**config.mk**
```make
export PLATFORM = ihp-sg13g2
export DESIGN_NAME = mem_port_arbiter
export DESIGN_NICKNAME = d
export VERILOG_FILES = /design/src/rtl/mips_pkg.sv /design/src/rtl/arb_starve_cnt.sv /design/src/rtl/mem_port_arbiter.sv
export SDC_FILE = /design/constraint.sdc
export NUM_CORES = 1
export LEC_CHECK = 0
export BUFFER_PORTS_ARGS = -buffer_cell sg13g2_buf_1
export CAP_MARGIN = 0
export CORE_MARGIN = 20
export CORE_UTILIZATION = 45
export DETAILED_ROUTE_END_ITERATION = 7
export PLACE_DENSITY = 0.79
export SLEW_MARGIN = 20
export SYNTH_ARGS = -nofsm -noshare
export SYNTH_HDL_FRONTEND = slang
export SYNTH_SLANG_ARGS = --single-unit
```
**constraint.sdc**
```tcl
create_clock -name clk -period 3.3 [get_ports clk]
set_clock_uncertainty 0.1 [all_clocks]
set_input_delay 0.66 -clock clk [delete_from_list [all_inputs] [get_ports clk]]
set_output_delay 0.66 -clock clk [all_outputs]
set_load 0.05 [all_outputs]
```
**src/rtl/mips_pkg.sv**
```systemverilog
// ============================================================================
// Module      : mips_pkg
// Description : Shared arbiter state encoding and starvation-limit default.
// Revision    : 1.0 - initial release
// ============================================================================
`default_nettype none

package mips_pkg;

    typedef enum logic [1:0] {
        ST_IDLE   = 2'd0,
        ST_BUSY_I = 2'd1,
        ST_BUSY_D = 2'd2,
        ST_DRAIN  = 2'd3
    } arb_state_t;

    localparam int STARVE_MAX_DEF = 4;

endpackage

`default_nettype wire

```
**src/rtl/arb_starve_cnt.sv**
```systemverilog
// ============================================================================
// Module      : arb_starve_cnt
// Description : Saturating count of data-port wins taken while fetch waits.
// Revision    : 1.0 - initial release
// ============================================================================
`default_nettype none

module arb_starve_cnt
    import mips_pkg::*;
#(
    parameter int STARVE_MAX = STARVE_MAX_DEF
) (
    input  logic clk,
    input  logic rst,
    input  logic inc,
    input  logic clr,
    output logic sat
);

    localparam int                 c_cnt_w = $clog2(STARVE_MAX + 1);
    localparam logic [c_cnt_w-1:0] c_max   = c_cnt_w'(STARVE_MAX);

    logic [c_cnt_w-1:0] r_count;

    always_ff @(posedge clk or posedge rst) begin
        if (rst) begin
            r_count <= '0;
        end else if (clr) begin
            r_count <= '0;
        end else if (inc && (r_count != c_max)) begin
            r_count <= r_count + 1'b1;
        end
    end

    assign sat = (r_count == c_max);

endmodule

`default_nettype wire

```
**src/rtl/mem_port_arbiter.sv**
```systemverilog
// ============================================================================
// Module      : mem_port_arbiter
// Description : Fetch/data arbiter onto one single-port memory, with
//               starvation guard for fetch and flush-drain of stale fetches.
// Revision    : 1.0 - initial release
// ============================================================================
`default_nettype none

module mem_port_arbiter
    import mips_pkg::*;
#(
    parameter int STARVE_MAX = STARVE_MAX_DEF
) (
    input  logic        clk,
    input  logic        rst,
    input  logic        if_req,
    input  logic [31:0] if_addr,
    output logic [31:0] if_rdata,
    output logic        if_ready,
    input  logic        flush,
    input  logic        d_req,
    input  logic        d_we,
    input  logic        d_byte,
    input  logic [31:0] d_addr,
    input  logic [31:0] d_wdata,
    output logic [31:0] d_rdata,
    output logic        d_ready,
    output logic        mem_en,
    output logic        mem_we,
    output logic        mem_byte,
    output logic [31:0] mem_addr,
    output logic [31:0] mem_wdata,
    input  logic [31:0] mem_rdata,
    input  logic        mem_ack
);

    arb_state_t r_state;

    logic w_if_elig;
    logic w_d_elig;
    logic w_sat;
    logic w_grant_i;
    logic w_grant_d;

    // A port whose ready pulse is high this cycle is still holding its old
    // request, so it must not be granted again.
    assign w_if_elig = if_req & ~if_ready;
    assign w_d_elig  = d_req  & ~d_ready;
    assign w_grant_i = (r_state == ST_IDLE) && w_if_elig && (!w_d_elig || w_sat);
    assign w_grant_d = (r_state == ST_IDLE) && w_d_elig && !w_grant_i;

    arb_starve_cnt #(
        .STARVE_MAX (STARVE_MAX)
    ) u_starve (
        .clk (clk),
        .rst (rst),
        .inc (w_grant_d & w_if_elig),
        .clr (w_grant_i),
        .sat (w_sat)
    );

    always_ff @(posedge clk or posedge rst) begin
        if (rst) begin
            r_state   <= ST_IDLE;
            if_rdata  <= '0;
            if_ready  <= 1'b0;
            d_rdata   <= '0;
            d_ready   <= 1'b0;
            mem_en    <= 1'b0;
            mem_we    <= 1'b0;
            mem_byte  <= 1'b0;
            mem_addr  <= '0;
            mem_wdata <= '0;
        end else begin
            if_ready <= 1'b0;
            d_ready  <= 1'b0;
            case (r_state)
                ST_IDLE: begin
                    if (w_grant_i) begin
                        r_state   <= ST_BUSY_I;
                        mem_en    <= 1'b1;
                        mem_we    <= 1'b0;
                        mem_byte  <= 1'b0;
                        mem_addr  <= if_addr;
                        mem_wdata <= '0;
                    end else if (w_grant_d) begin
                        r_state   <= ST_BUSY_D;
                        mem_en    <= 1'b1;
                        mem_we    <= d_we;
                        mem_byte  <= d_byte;
                        mem_addr  <= d_addr;
                        mem_wdata <= d_wdata;
                    end
                end
                ST_BUSY_I: begin
                    // A flush coinciding with the ack simply discards the word.
                    if (flush) begin
                        if (mem_ack) begin
                            r_state <= ST_IDLE;
                            mem_en  <= 1'b0;
                        end else begin
                            r_state <= ST_DRAIN;
                        end
                    end else if (mem_ack) begin
                        r_state  <= ST_IDLE;
                        mem_en   <= 1'b0;
                        if_rdata <= mem_rdata;
                        if_ready <= 1'b1;
                    end
                end
                ST_BUSY_D: begin
                    if (mem_ack) begin
                        r_state <= ST_IDLE;
                        mem_en  <= 1'b0;
                        mem_we  <= 1'b0;
                        d_ready <= 1'b1;
                        if (!mem_we) begin
                            d_rdata <= mem_rdata;
                        end
                    end
                end
                ST_DRAIN: begin
                    if (mem_ack) begin
                        r_state <= ST_IDLE;
                        mem_en  <= 1'b0;
                    end
                end
                default: begin
                    r_state <= ST_IDLE;
                    mem_en  <= 1'b0;
                    mem_we  <= 1'b0;
                end
            endcase
        end
    end

endmodule

`default_nettype wire
```
Word level (Yosys, flattened, before mapping)

Index checks and enable logic that the tools add are counted.

Add/sub/neg operators: 1
Equality and inequality tests: 8
Reduce and logical (&&, ||, !) cells: 19
Mux-type cells: 25
Bitwise operators: 7

Operator list:

| operator            | count |
|---|---|
| $mux 32             | 4 |
| $mux 1              | 11 |
| $mux 2              | 5 |
| $reduce_and 3->1    | 3 |
| $mux 3              | 2 |
| $ne 3x3->1 const B  | 2 |
| $pmux 2 s3          | 1 |
| $reduce_bool 2->1   | 3 |
| $logic_and 1x1->1   | 5 |
| $eq 2x2->1 const B  | 2 |
| $not 1->1           | 4 |
| $pmux 1 s2          | 2 |
| $reduce_and 2->1    | 2 |
| $add 3x1->3 const B | 1 |
| $and 1x1->1         | 3 |
| $eq 3x3->1 const B  | 1 |
| $reduce_or 3->1     | 1 |
| $eq 2x1->1 const B  | 1 |
| $logic_not 1->1     | 2 |
| $logic_not 2->1     | 1 |
| $ne 2x1->1 const B  | 1 |
| $ne 2x2->1 const B  | 1 |
| $reduce_or 2->1     | 1 |
| $logic_or 1x1->1    | 1 |

Logic and storage cells: 71
Output and inout port bits: 133
Input port bits: 136
Register bits: 138

Longest topological paths before layout

Gate-level depths: netlist of the first run.

Word-level depth: 11
Depth in mapped cells: 9
Gate-level depth less buffers: 4

Hierarchy

A second synthesis of the first run with hierarchy kept.

Cells, all modules: 590
Area total of the unflattened synthesis: 11249.2 µm²

By module, submodules not included:

| module           | sequential area each (µm²) | instances | area each (µm²) | cells an instance |
|---|---|---|---|---|
| mem_port_arbiter | 6613.5                     | 1         | 10989.8         | 575 |
| arb_starve_cnt   | 147.0                      | 1         | 259.5           | 15 |

Worst setup path after synthesis of the first run

OpenSTA, ideal clock, no wires.

Kind: input to register
From: in d_req
To: reg mem_addr[10]
Path buffers: 3
Required time: 3.078 ns
Slack: 1.706 ns
Arrival: 1.373 ns
Library setup time: 0.122 ns
Stages on the path: 7
Path through: nor2b_2 > and2_1 > buf_8 > buf_16 > buf_8 > mux2_1 > mux2_1

Longest elaborated chain between the ends: 8
Elaborated cells on any way between the ends: 10
Those cells by class: mux (1); bitwise (1); reduce/logical (8)

Ends and longest elaborated chain:

| element                     | RTL line               | RTL |
|---|---|---|
| start: declaration          | mem_port_arbiter.sv:21 | `input logic d_req,` |
| $and 1x1->1 *               | mem_port_arbiter.sv:48 | `assign w_d_elig = d_req & ~d_ready;` |
| $logic_not 1->1             | mem_port_arbiter.sv:49 | `assign w_grant_i = (r_state == ST_IDLE) && w_if_elig && (!w_d_elig \|\| w_sat);` |
| $logic_or 1x1->1            | mem_port_arbiter.sv:49 |  |
| $logic_and 1x1->1           | mem_port_arbiter.sv:49 |  |
| $logic_not 1->1             | mem_port_arbiter.sv:50 | `assign w_grant_d = (r_state == ST_IDLE) && w_d_elig && !w_grant_i;` |
| $logic_and 1x1->1           | mem_port_arbiter.sv:50 |  |
| $reduce_bool 2->1 (no line) | -                      |  |
| $reduce_and 2->1 (no line)  | -                      |  |
| end signal: assignment      | mem_port_arbiter.sv:84 | `mem_addr <= if_addr;` |
| end signal: assignment      | mem_port_arbiter.sv:91 | `mem_addr <= d_addr;` |
| end: declaration            | mem_port_arbiter.sv:31 | `output logic [31:0] mem_addr,` |

Mark *: on every way between the ends. The rest lies on a longest branch, timed or not.
A chain may end at the register's enable or synchronous reset.

Worst setup path after layout of the first run

From: in mem_ack
To: reg d_rdata[13]

Longest elaborated chain between the ends: 1

Ends and longest elaborated chain:

| element                    | RTL line                | RTL |
|---|---|---|
| start: declaration         | mem_port_arbiter.sv:34  | `input logic mem_ack` |
| $reduce_and 3->1 (no line) | -                       |  |
| end signal: assignment     | mem_port_arbiter.sv:118 | `d_rdata <= mem_rdata;` |
| end: declaration           | mem_port_arbiter.sv:26  | `output logic [31:0] d_rdata,` |

No other way between the ends.

==> results of run 1 <==
-- layer usage --
metal | up-vias | track usage
Metal3 | 54 | 0.144
Metal2 | 2135 | 0.218
Metal4 | 0 | 0
Metal5 | - | 0
Metal1 | 2340 | -
-- Yosys cell counts, drive strengths merged --
cell type | instances | share of area
nand2b | 3 | 0.0025
nor4 | 1 | 0.00099
or2 | 2 | 0.0017
nand2 | 70 | 0.046
and2 | 2 | 0.0017
inv | 5 | 0.0025
nand3 | 5 | 0.0041
and3 | 1 | 0.0012
dfrbpq | 138 | 0.62
nor2 | 5 | 0.0040
a21oi | 36 | 0.030
mux2 | 129 | 0.21
nand3b | 1 | 0.0012
o21ai | 8 | 0.0066
buf | 31 | 0.061
a21o | 1 | 0.0012
nor2b | 4 | 0.0036
-- worst min-delay path, delay by kind of cell, from the launching register on --
| kind | cells | cell delay [ps] |
|---|---|---|
| flip-flops | 1 | 170 |
| AO/OA/AOI/OAI | 1 | 50 |
| AND/OR/NAND/NOR | 1 | 30 |
-- path summary, 6_finish.rpt --
path / start / end / slack, ps / cells after the start
worst max-delay path: mem_ack / d_rdata[13] / 1450 / 6
worst min-delay path: mem_wdata[19] / mem_wdata[19] / 190 / 2
worst max register to register: r_state[0] / mem_addr[12] / 1470 / 7
worst min register to register: mem_wdata[19] / mem_wdata[19] / 190 / 2
max in group asynchronous: rst / mem_wdata[9] / 1820 / 5
min in group asynchronous: rst / d_rdata[0] / 600 / 3
-- sequential cells by signal (all words and copies together), names as in the netlist --
signal	count
r_state	2
if_ready	1
d_rdata	32
mem_en	1
mem_we	1
mem_addr	32
mem_byte	1
u_starve.r_count	3
if_rdata	32
mem_wdata	32
d_ready	1
-- logic make-up after synthesis --
family / Yosys count
AO/OA/AOI/OAI: 45
buffers and inverters: 36
flip-flops: 138
multiplexers: 129
AND/OR/NAND/NOR: 94
-- cell type report --
| class | instances | share of cell area |
|---|---|---|
| Clock buffer | 49 | 0.106 |
| Clock inverter | 10 | 0.00383 |
| Inverter | 5 | 0.00204 |
| Multi-Input combinational cell | 268 | 0.246 |
| Sequential cell | 138 | 0.476 |
| Timing Repair Buffer | 325 | 0.166 |
-- power groups by stage --
| stage | Combinational (uW) | Sequential [uW] | Clock, uW |
|---|---|---|---|
| final | 2970 | 3730 | 2060 |
| after global routing | 3130 | 3800 | 2160 |
| after CTS | 3000 | 3740 | 2070 |
| after detailed placement | 2980 | 3740 | 0 |
| after global placement | 2930 | 3700 | 0 |
| after floorplan | 1150 | 4960 | 0 |
-- stage by stage --
stage / hold slack [ps] / instance area [um^2] / setup slack (ps) / util
2_1_floorplan: 190 / 11000 / 1130 / -
3_3_place_gp: 185 / 12600 / 1160 / 0.538
3_5_place_dp: 188 / 12600 / 1090 / 0.538
4_1_cts: 195 / 14200 / 1450 / 0.604
5_1_grt: 213 / 14200 / 1370 / 0.604
6_report: 192 / 14200 / 1450 / 0.604
==> results.yml, run 1 <==
timing:
  tightest_slew_ps: 396
  fmax_mhz: 541
  period_share: 0.560
  slew_headroom: 0.842
  finalSetupTns_ps: 0
  slew_violations: 0
  finalCriticalPeriod_ps: 1850
  drv_fanout: 1
  grt_setup_unrepaired: "no"
  finalSetupViolations: 0
  final-hold-violation-count: 0
global_routing:
  grt_first_pass_wirelength_um: 38200
  grt_remaining_overflow: 0
  gr-usage-all-layers: 0.0886
  antenna_found_initial: 0
  grt_max_degree: 17
  grt_pass1_vias: 4962
synthesis:
  synthesis.nets: 578
  post_synth.cell_area_avg_um2: 24.8
  synth-compound-area-share: 0.0381
  synthMuxAreaShare: 0.214
  synth-seq-cells: 138
  ys_seq_area_frac: 0.617
  yosysWarnings: 1
  synth_cell_types: 24
  syn_inst: 442
  synth_comb_area_leader: "multiplexers"
  syn_area_mm2: 0.0109
  synthXorXnorAreaFrac: 0
  synth_simple_gate_area_share: 0.0673
detailed_routing:
  drc: 0
  first_iter_violations: 209
  wl_metal2_um: 13700
  wl_per_cell_um: 32.7
  detail-route-antenna-nets: 0
  vias: 4529
  wl_metal3_um: 11900
  dr_wl_metal4_um: 322
  viasPerCell: 5.70
  top_layer: "Metal4"
  firstDrtPassIters: 4
  routed_wl_um: 26000
flow_run:
  cap_violations: 0
setup_path:
  cp_top_family: "buffers and inverters"
  max_stage_delay_ps: 320
  critPathKind: "input port to register"
  worstPathArrival_ps: 1990
  required_ps: 3440
  worst_path_most_repeated_cell: "buf_1"
  crit_buf_inv: 3
  crit_chain: "buf_1, and3_1, nor2b_1, buf_1, buf_1, mux2_1"
  cp-end-kind: "register"
  cp-start-kind: "input port"
  critPathSlowestCell: "nor2b_1"
  crit_fanout: 8
clock_network:
  cts_buffers: 49
  cts_tree: "done"
  cts_resized: 0
  clkSlewWorstSetupHoldPaths_ps: 20
  clock-sinks: 138
  insertion_delay_ps: 360
  clockBufferDepth: 3
  cts.htree.levels: 5
  ctsHoldBuffers: 0
  cts_root_buf: "buf_8"
  postCtsSetupBuffers: 0
floorplan:
  n_tap_cell: 0
  fp.dieW_um: 196
  die_h_um: 196
  ioPinCount: 269
  rows: 40
  core_mm2: 0.0235
  dieArea_mm2: 0.0384
  initial_core_util: 0.466
power_and_ir_drop:
  ir_drop_mv: 5.78
  leakage_uw: 0.697
  power_density_mw_per_mm2: 616
  switchingPower_uw: 2950
  p_seq_frac: 0.426
  clkPwrFrac: 0.235
  p_sw_frac: 0.337
  p_total_uw: 8750
  internal_power_uw: 5800
  p_comb_frac: 0.339
outcome:
  violations: "fanout limit"
  status: "finished with violations"
placement:
  io_buffer_count: 268
  post-place-cells: 736
  place_congestion: 0.620
  hpwlAfterDp_um: 20900
layout:
  seq_area_mm2: 0.00676
  multi_input_area_mm2: 0.00349
  syn2layout_area_growth_pct: 29.7
  stdcell_count: 795
  layout.nets: 923
  final_layout_size_suffix_gt1_frac: 0.0692
  final_common_cell: "buf_1"
  mostFrequentLayoutCells: "buf_1 (324), dfrbpq_1 (138), mux2_1 (129)"
  fill_cells: 1134
  diodes: 0
hold_path:
  hold_path_class: "register to register"
Note: power is estimated with default switching activity, not from simulation.
==> run 2, diff against run 1 <==
- ABC_AREA: not set -> 1
- PLACE_DENSITY: 0.79 -> 0.78
- clock period: 3.3 -> 1.7 ns (I/O delays scaled with it)
==> results.yml, run 2 <==
outcome:
  status: "finished with violations"
  violations: "fanout limit"
synthesis:
  synthTopCellsByCount: "dfrbpq_1 (138), nand3_1 (131), nand2_1 (110), a21oi_1 (39), inv_1 (39)"
  syn_area_mm2: 0.0116
  synth_cell_types: 23
  yosysMostFrequentCell: "dfrbpq_1"
  ys_seq_area_frac: 0.583
  yosysWarnings: 1
  netlist.area_leader.share: 0.583
  synthesis.nets: 794
  ys_top_cells_by_area: "dfrbpq_1 (58%), nand3_1 (10%), nand2_1 (6.9%)"
  ys.flop_type: "dfrbpq_1"
  syn_inst: 658
  post_synth.cell_area_avg_um2: 17.6
  synth-seq-cells: 138
  yosysTopAreaCell: "dfrbpq_1"
clock_network:
  clock-sinks: 138
  cts.htree.levels: 5
  insertion_delay_ps: 370
  cts_root_buf: "buf_8"
  cts_tree: "done"
  postCtsSetupBuffers: 0
  cts_buffers: 49
  cts_resized: 0
  clkSlewWorstSetupHoldPaths_ps: 30
  clockBufferDepth: 3
  ctsHoldBuffers: 0
timing:
  grt_setup_unrepaired: "no"
  finalSetupViolations: 0
  final.setup.worst_slack_ps: 252
  final-hold-violation-count: 0
  drv_fanout: 1
  finalHoldWorstSlack_ps: 51.3
  slew_violations: 0
  finalSetupTns_ps: 0
  slew_headroom: 0.898
  fmax_mhz: 691
  tightest_slew_ps: 255
  period_share: 0.852
  finalCriticalPeriod_ps: 1450
global_routing:
  grt_first_pass_wirelength_um: 42900
  grtUsagemetal3: 0.158
  grtUsagemetal2: 0.229
  grt_pass1_vias: 5964
  grt_max_degree: 17
  grt_remaining_overflow: 0
  gr-usage-metal4: 0.000778
  antenna_found_initial: 0
  grt_busiest_layer: "Metal2"
  gr-usage-all-layers: 0.0950
power_and_ir_drop:
  switchingPower_uw: 5890
  p_total_uw: 16600
  p_seq_frac: 0.425
  clkPwrFrac: 0.239
  power_density_mw_per_mm2: 1090
  p_sw_frac: 0.355
  p_comb_frac: 0.336
  ir_drop_mv: 13.0
  internal_power_uw: 10700
  leakage_uw: 0.709
flow_run:
  cap_violations: 0
floorplan:
  die_h_um: 200
  n_tap_cell: 0
  initial_core_util: 0.466
  ioPinCount: 269
  rows: 41
  core_mm2: 0.0248
  dieArea_mm2: 0.0402
  fp.dieW_um: 200
setup_path:
  required_ps: 1840
  cp-start-kind: "register"
  critPathKind: "register to register"
  worstPathArrival_ps: 1590
  crit_fanout: 8
  cp-end-kind: "register"
detailed_routing:
  detail-route-antenna-nets: 0
  wl_per_cell_um: 27.6
  viasPerCell: 5.47
  drc: 0
  routed_wl_um: 28800
  firstDrtPassIters: 4
  first_iter_violations: 237
  vias: 5711
layout:
  final_layout_size_suffix_gt1_frac: 0.0995
  diodes: 0
  fill_cells: 1274
  mostFrequentLayoutCells: "buf_1 (366), dfrbpq_1 (138), nand3_1 (131)"
  layout.nets: 1173
  final_common_cell: "buf_1"
  syn2layout_area_growth_pct: 30.9
placement:
  place_congestion: 0.595
  io_buffer_count: 268
  hpwlAfterDp_um: 23000
  pre_cts_ws_ps: 244
hold_path:
  hold_path_class: "input port to register"
==> run 2: cell count changes in the layout (fill, tap and decap cells not counted), moves of 4 or more <==
cell,delta
nor2_1,+35
o21ai_1,+28
a21oi_1,+4
buf_2,+8
inv_1,+34
nand3_1,+126
nor2b_1,+29
nand2_1,+40
buf_1,+42
mux2_1,-129
a21oi_2,+29
==> run 2: stage by stage <==
step,util,cell area (um^2),instances
3_5_place_dp,0.548,13600,986
6_report,0.611,15200,1045
5_1_grt,0.611,15200,1045
4_1_cts,0.611,15200,1045
3_3_place_gp,0.548,13600,986
2_1_floorplan,-,11600,658
==> run 2: path summary, 6_finish.rpt <==
check / start / to / slack (ps) / cells past startpoint
max in group asynchronous: rst / mem_wdata[31] / 860 / 4
max reg2reg: r_state[0] / mem_wdata[26] / 250 / 6
min reg2reg: d_rdata[27] / d_rdata[27] / 190 / 2
max: r_state[0] / mem_wdata[26] / 250 / 6
min in group asynchronous: rst / u_starve.r_count[0] / 230 / 3
min: mem_rdata[19] / if_rdata[19] / 50 / 3
==> run 2: power by group through the flow <==
stage	Clock, uW	Sequential (uW)	Combinational, uW
3_5_place_dp	0	7070	5580
6_report	3970	7050	5570
2_1_floorplan	0	9330	1970
5_1_grt	4190	7170	5980
4_1_cts	4010	7060	5610
3_3_place_gp	0	7050	5500
==> run 2: cell families after synthesis <==
group	Yosys count	share of synthesized area
flops	138	0.583
simple gates	320	0.230
compound gates	105	0.0963
buf+inv	94	0.0894
xor+xnor	1	0.00125
==> run 2: area by class of cell <==
type,count,area (um^2),share of cell area
Clock inverter,10,54.4,0.00359
Clock buffer,49,1500,0.0991
Inverter,44,272,0.0179
Multi-Input combinational cell,426,3790,0.250
Timing Repair Buffer,378,2790,0.184
Sequential cell,138,6760,0.445
==> run 2: critical path, stage by stage, from the launching register on <==
cell,delay (ps)
dfrbpq_1,220
nor2_2,180
buf_1,200
buf_1,170
buf_1,170
nand3_1,180
a21oi_2,100
==> run 2: routing by layer <==
metal   vias up  wire [um]
Metal1     3060          -
Metal2     2545      14600
Metal3      106      13700
Metal4        0        570
Metal5        -          0
==> run 3, diff against run 2 <==
- CORE_UTILIZATION: 45 -> 46
- CTS_BUF_LIST: not set -> sg13g2_buf_2
- PLACE_DENSITY: 0.78 -> 0.79
==> results.yml, run 3 (synthesis results as in run 2) <==
timing:
  slew_violations: 0
  finalSetupViolations: 0
  period_share: 0.875
  tightest_slew_ps: 372
  drv_fanout: 1
  finalCriticalPeriod_ps: 1490
  fmax_mhz: 672
  final-hold-violation-count: 0
  finalSetupTns_ps: 0
  slew_headroom: 0.852
  grt_setup_unrepaired: "no"
outcome:
  status: "finished with violations"
  violations: "fanout limit"
setup_path:
  reg2reg_to: "mem_wdata[9]"
  r2r_cells: 6
  rr_startpoint: "r_state[0]"
  worstPathArrival_ps: 1700
  critPathKind: "input port to register"
  r2r_slack_ps: 230
  required_ps: 1910
  cp-start-kind: "input port"
  cp-end-kind: "register"
  crit_fanout: 8
flow_run:
  cap_violations: 0
hold_path:
  hold_path_class: "input port to register"
  min_from: "d_addr[4]"
  whs_path_depth: 4
  min_to: "mem_addr[4]"
layout:
  final_common_cell: "buf_1"
  syn2layout_area_growth_pct: 37.0
  diodes: 0
  final_layout_size_suffix_gt1_frac: 0.0939
  layout.nets: 1278
  mostFrequentLayoutCells: "buf_1 (356), dfrbpq_1 (138), nand3_1 (131)"
power_and_ir_drop:
  p_total_uw: 14200
  leakage_uw: 0.664
  power_density_mw_per_mm2: 895
  ir_drop_mv: 17.6
clock_network:
  cts_tree: "done"
  cts_buffers: 49
  postCtsSetupBuffers: 0
  clockBufferDepth: 3
  clock-sinks: 138
  clkSlewWorstSetupHoldPaths_ps: 60
  cts_root_buf: "buf_2"
  cts.htree.levels: 5
  insertion_delay_ps: 430
floorplan:
  ioPinCount: 269
  initial_core_util: 0.472
  fp.dieW_um: 199
  dieArea_mm2: 0.0395
  core_mm2: 0.0245
  rows: 41
  die_h_um: 199
  n_tap_cell: 0
detailed_routing:
  wl_metal2_um: 16800
  firstDrtPassIters: 5
  wl_per_cell_um: 28.5
  first_iter_violations: 449
  drc: 0
  wl_metal3_um: 14500
  detail-route-antenna-nets: 0
  vias: 6532
  viasPerCell: 5.68
  routed_wl_um: 32700
  dr_wl_metal4_um: 1430
global_routing:
  grt_max_degree: 17
  antenna_found_initial: 0
  grt_first_pass_wirelength_um: 46900
  grt_remaining_overflow: 0
  grt_pass1_vias: 6505
  gr-usage-all-layers: 0.105
placement:
  place_congestion: 0.600
  hpwlAfterDp_um: 23000
  io_buffer_count: 268
## run 3: cell count changes in the layout (fill, tap and decap cells not counted)
cell and delta:
dlygate4sd3_1 +111, buf_8 -34, buf_16 -16, buf_4 +1, buf_1 -10, buf_2 +53
## run 3: worst max-delay path by stage
stage | start | to | slack, ps | cells past startpoint
after CTS | mem_ack | if_rdata[14] | 190 | 8
after global placement | mem_ack | if_rdata[26] | 150 | 7
after detailed placement | mem_ack | if_rdata[14] | 110 | 7
after floorplan | rst | d_rdata[0] | 450 | 1
after global routing | r_state[0] | mem_wdata[9] | 100 | 6
final | mem_ack | if_rdata[27] | 210 | 8
## run 3: where the power goes
group          switching (uW)  total, uW  internal [uW]
Clock                     803       1390            583
Combinational            4280       5790           1510
Sequential                553       7030           6480
Total                    5640      14200           8580
## run 3: layout make-up
type                       count  area [um^2]
fill                        1142         8670
clock buffer                  49          445
clock inverter                10         54.4
inverter                      44          272
sequential                   138         6760
multi-input combinational    426         3790
timing repair buffer         483         4560
## run 3: critical path: stages
cell	delay, ps
dlygate4sd3_1	350
buf_1	100
inv_1	70
nor4_2	330
buf_2	220
buf_1	140
nor2_1	60
a21oi_1	80
## run 3: metal layers
layer | up-vias | share of wire | track usage
Metal5 | - | 0.00027 | 0
Metal4 | 2 | 0.044 | 0.00306
Metal3 | 268 | 0.44 | 0.165
Metal2 | 3017 | 0.51 | 0.265
Metal1 | 3245 | - | -
## run 3: timing repair
action,CTS,global route
endpoints found under the setup margin,0,0
hold endpoints to repair,119,24
hold buffers,87,24
resized for setup,0,0
## run 3: through the flow
step	hold slack, ps	utilization	std cells	setup WS, ps	area [um^2]
floorplan	175	-	658	452	11600
global placement	176	0.553	980	153	13600
detailed placement	180	0.553	980	109	13600
CTS	0.162	0.631	1126	192	15500
global route	-0.190	0.647	1150	95.1	15900
finish	49.2	0.647	1150	212	15900
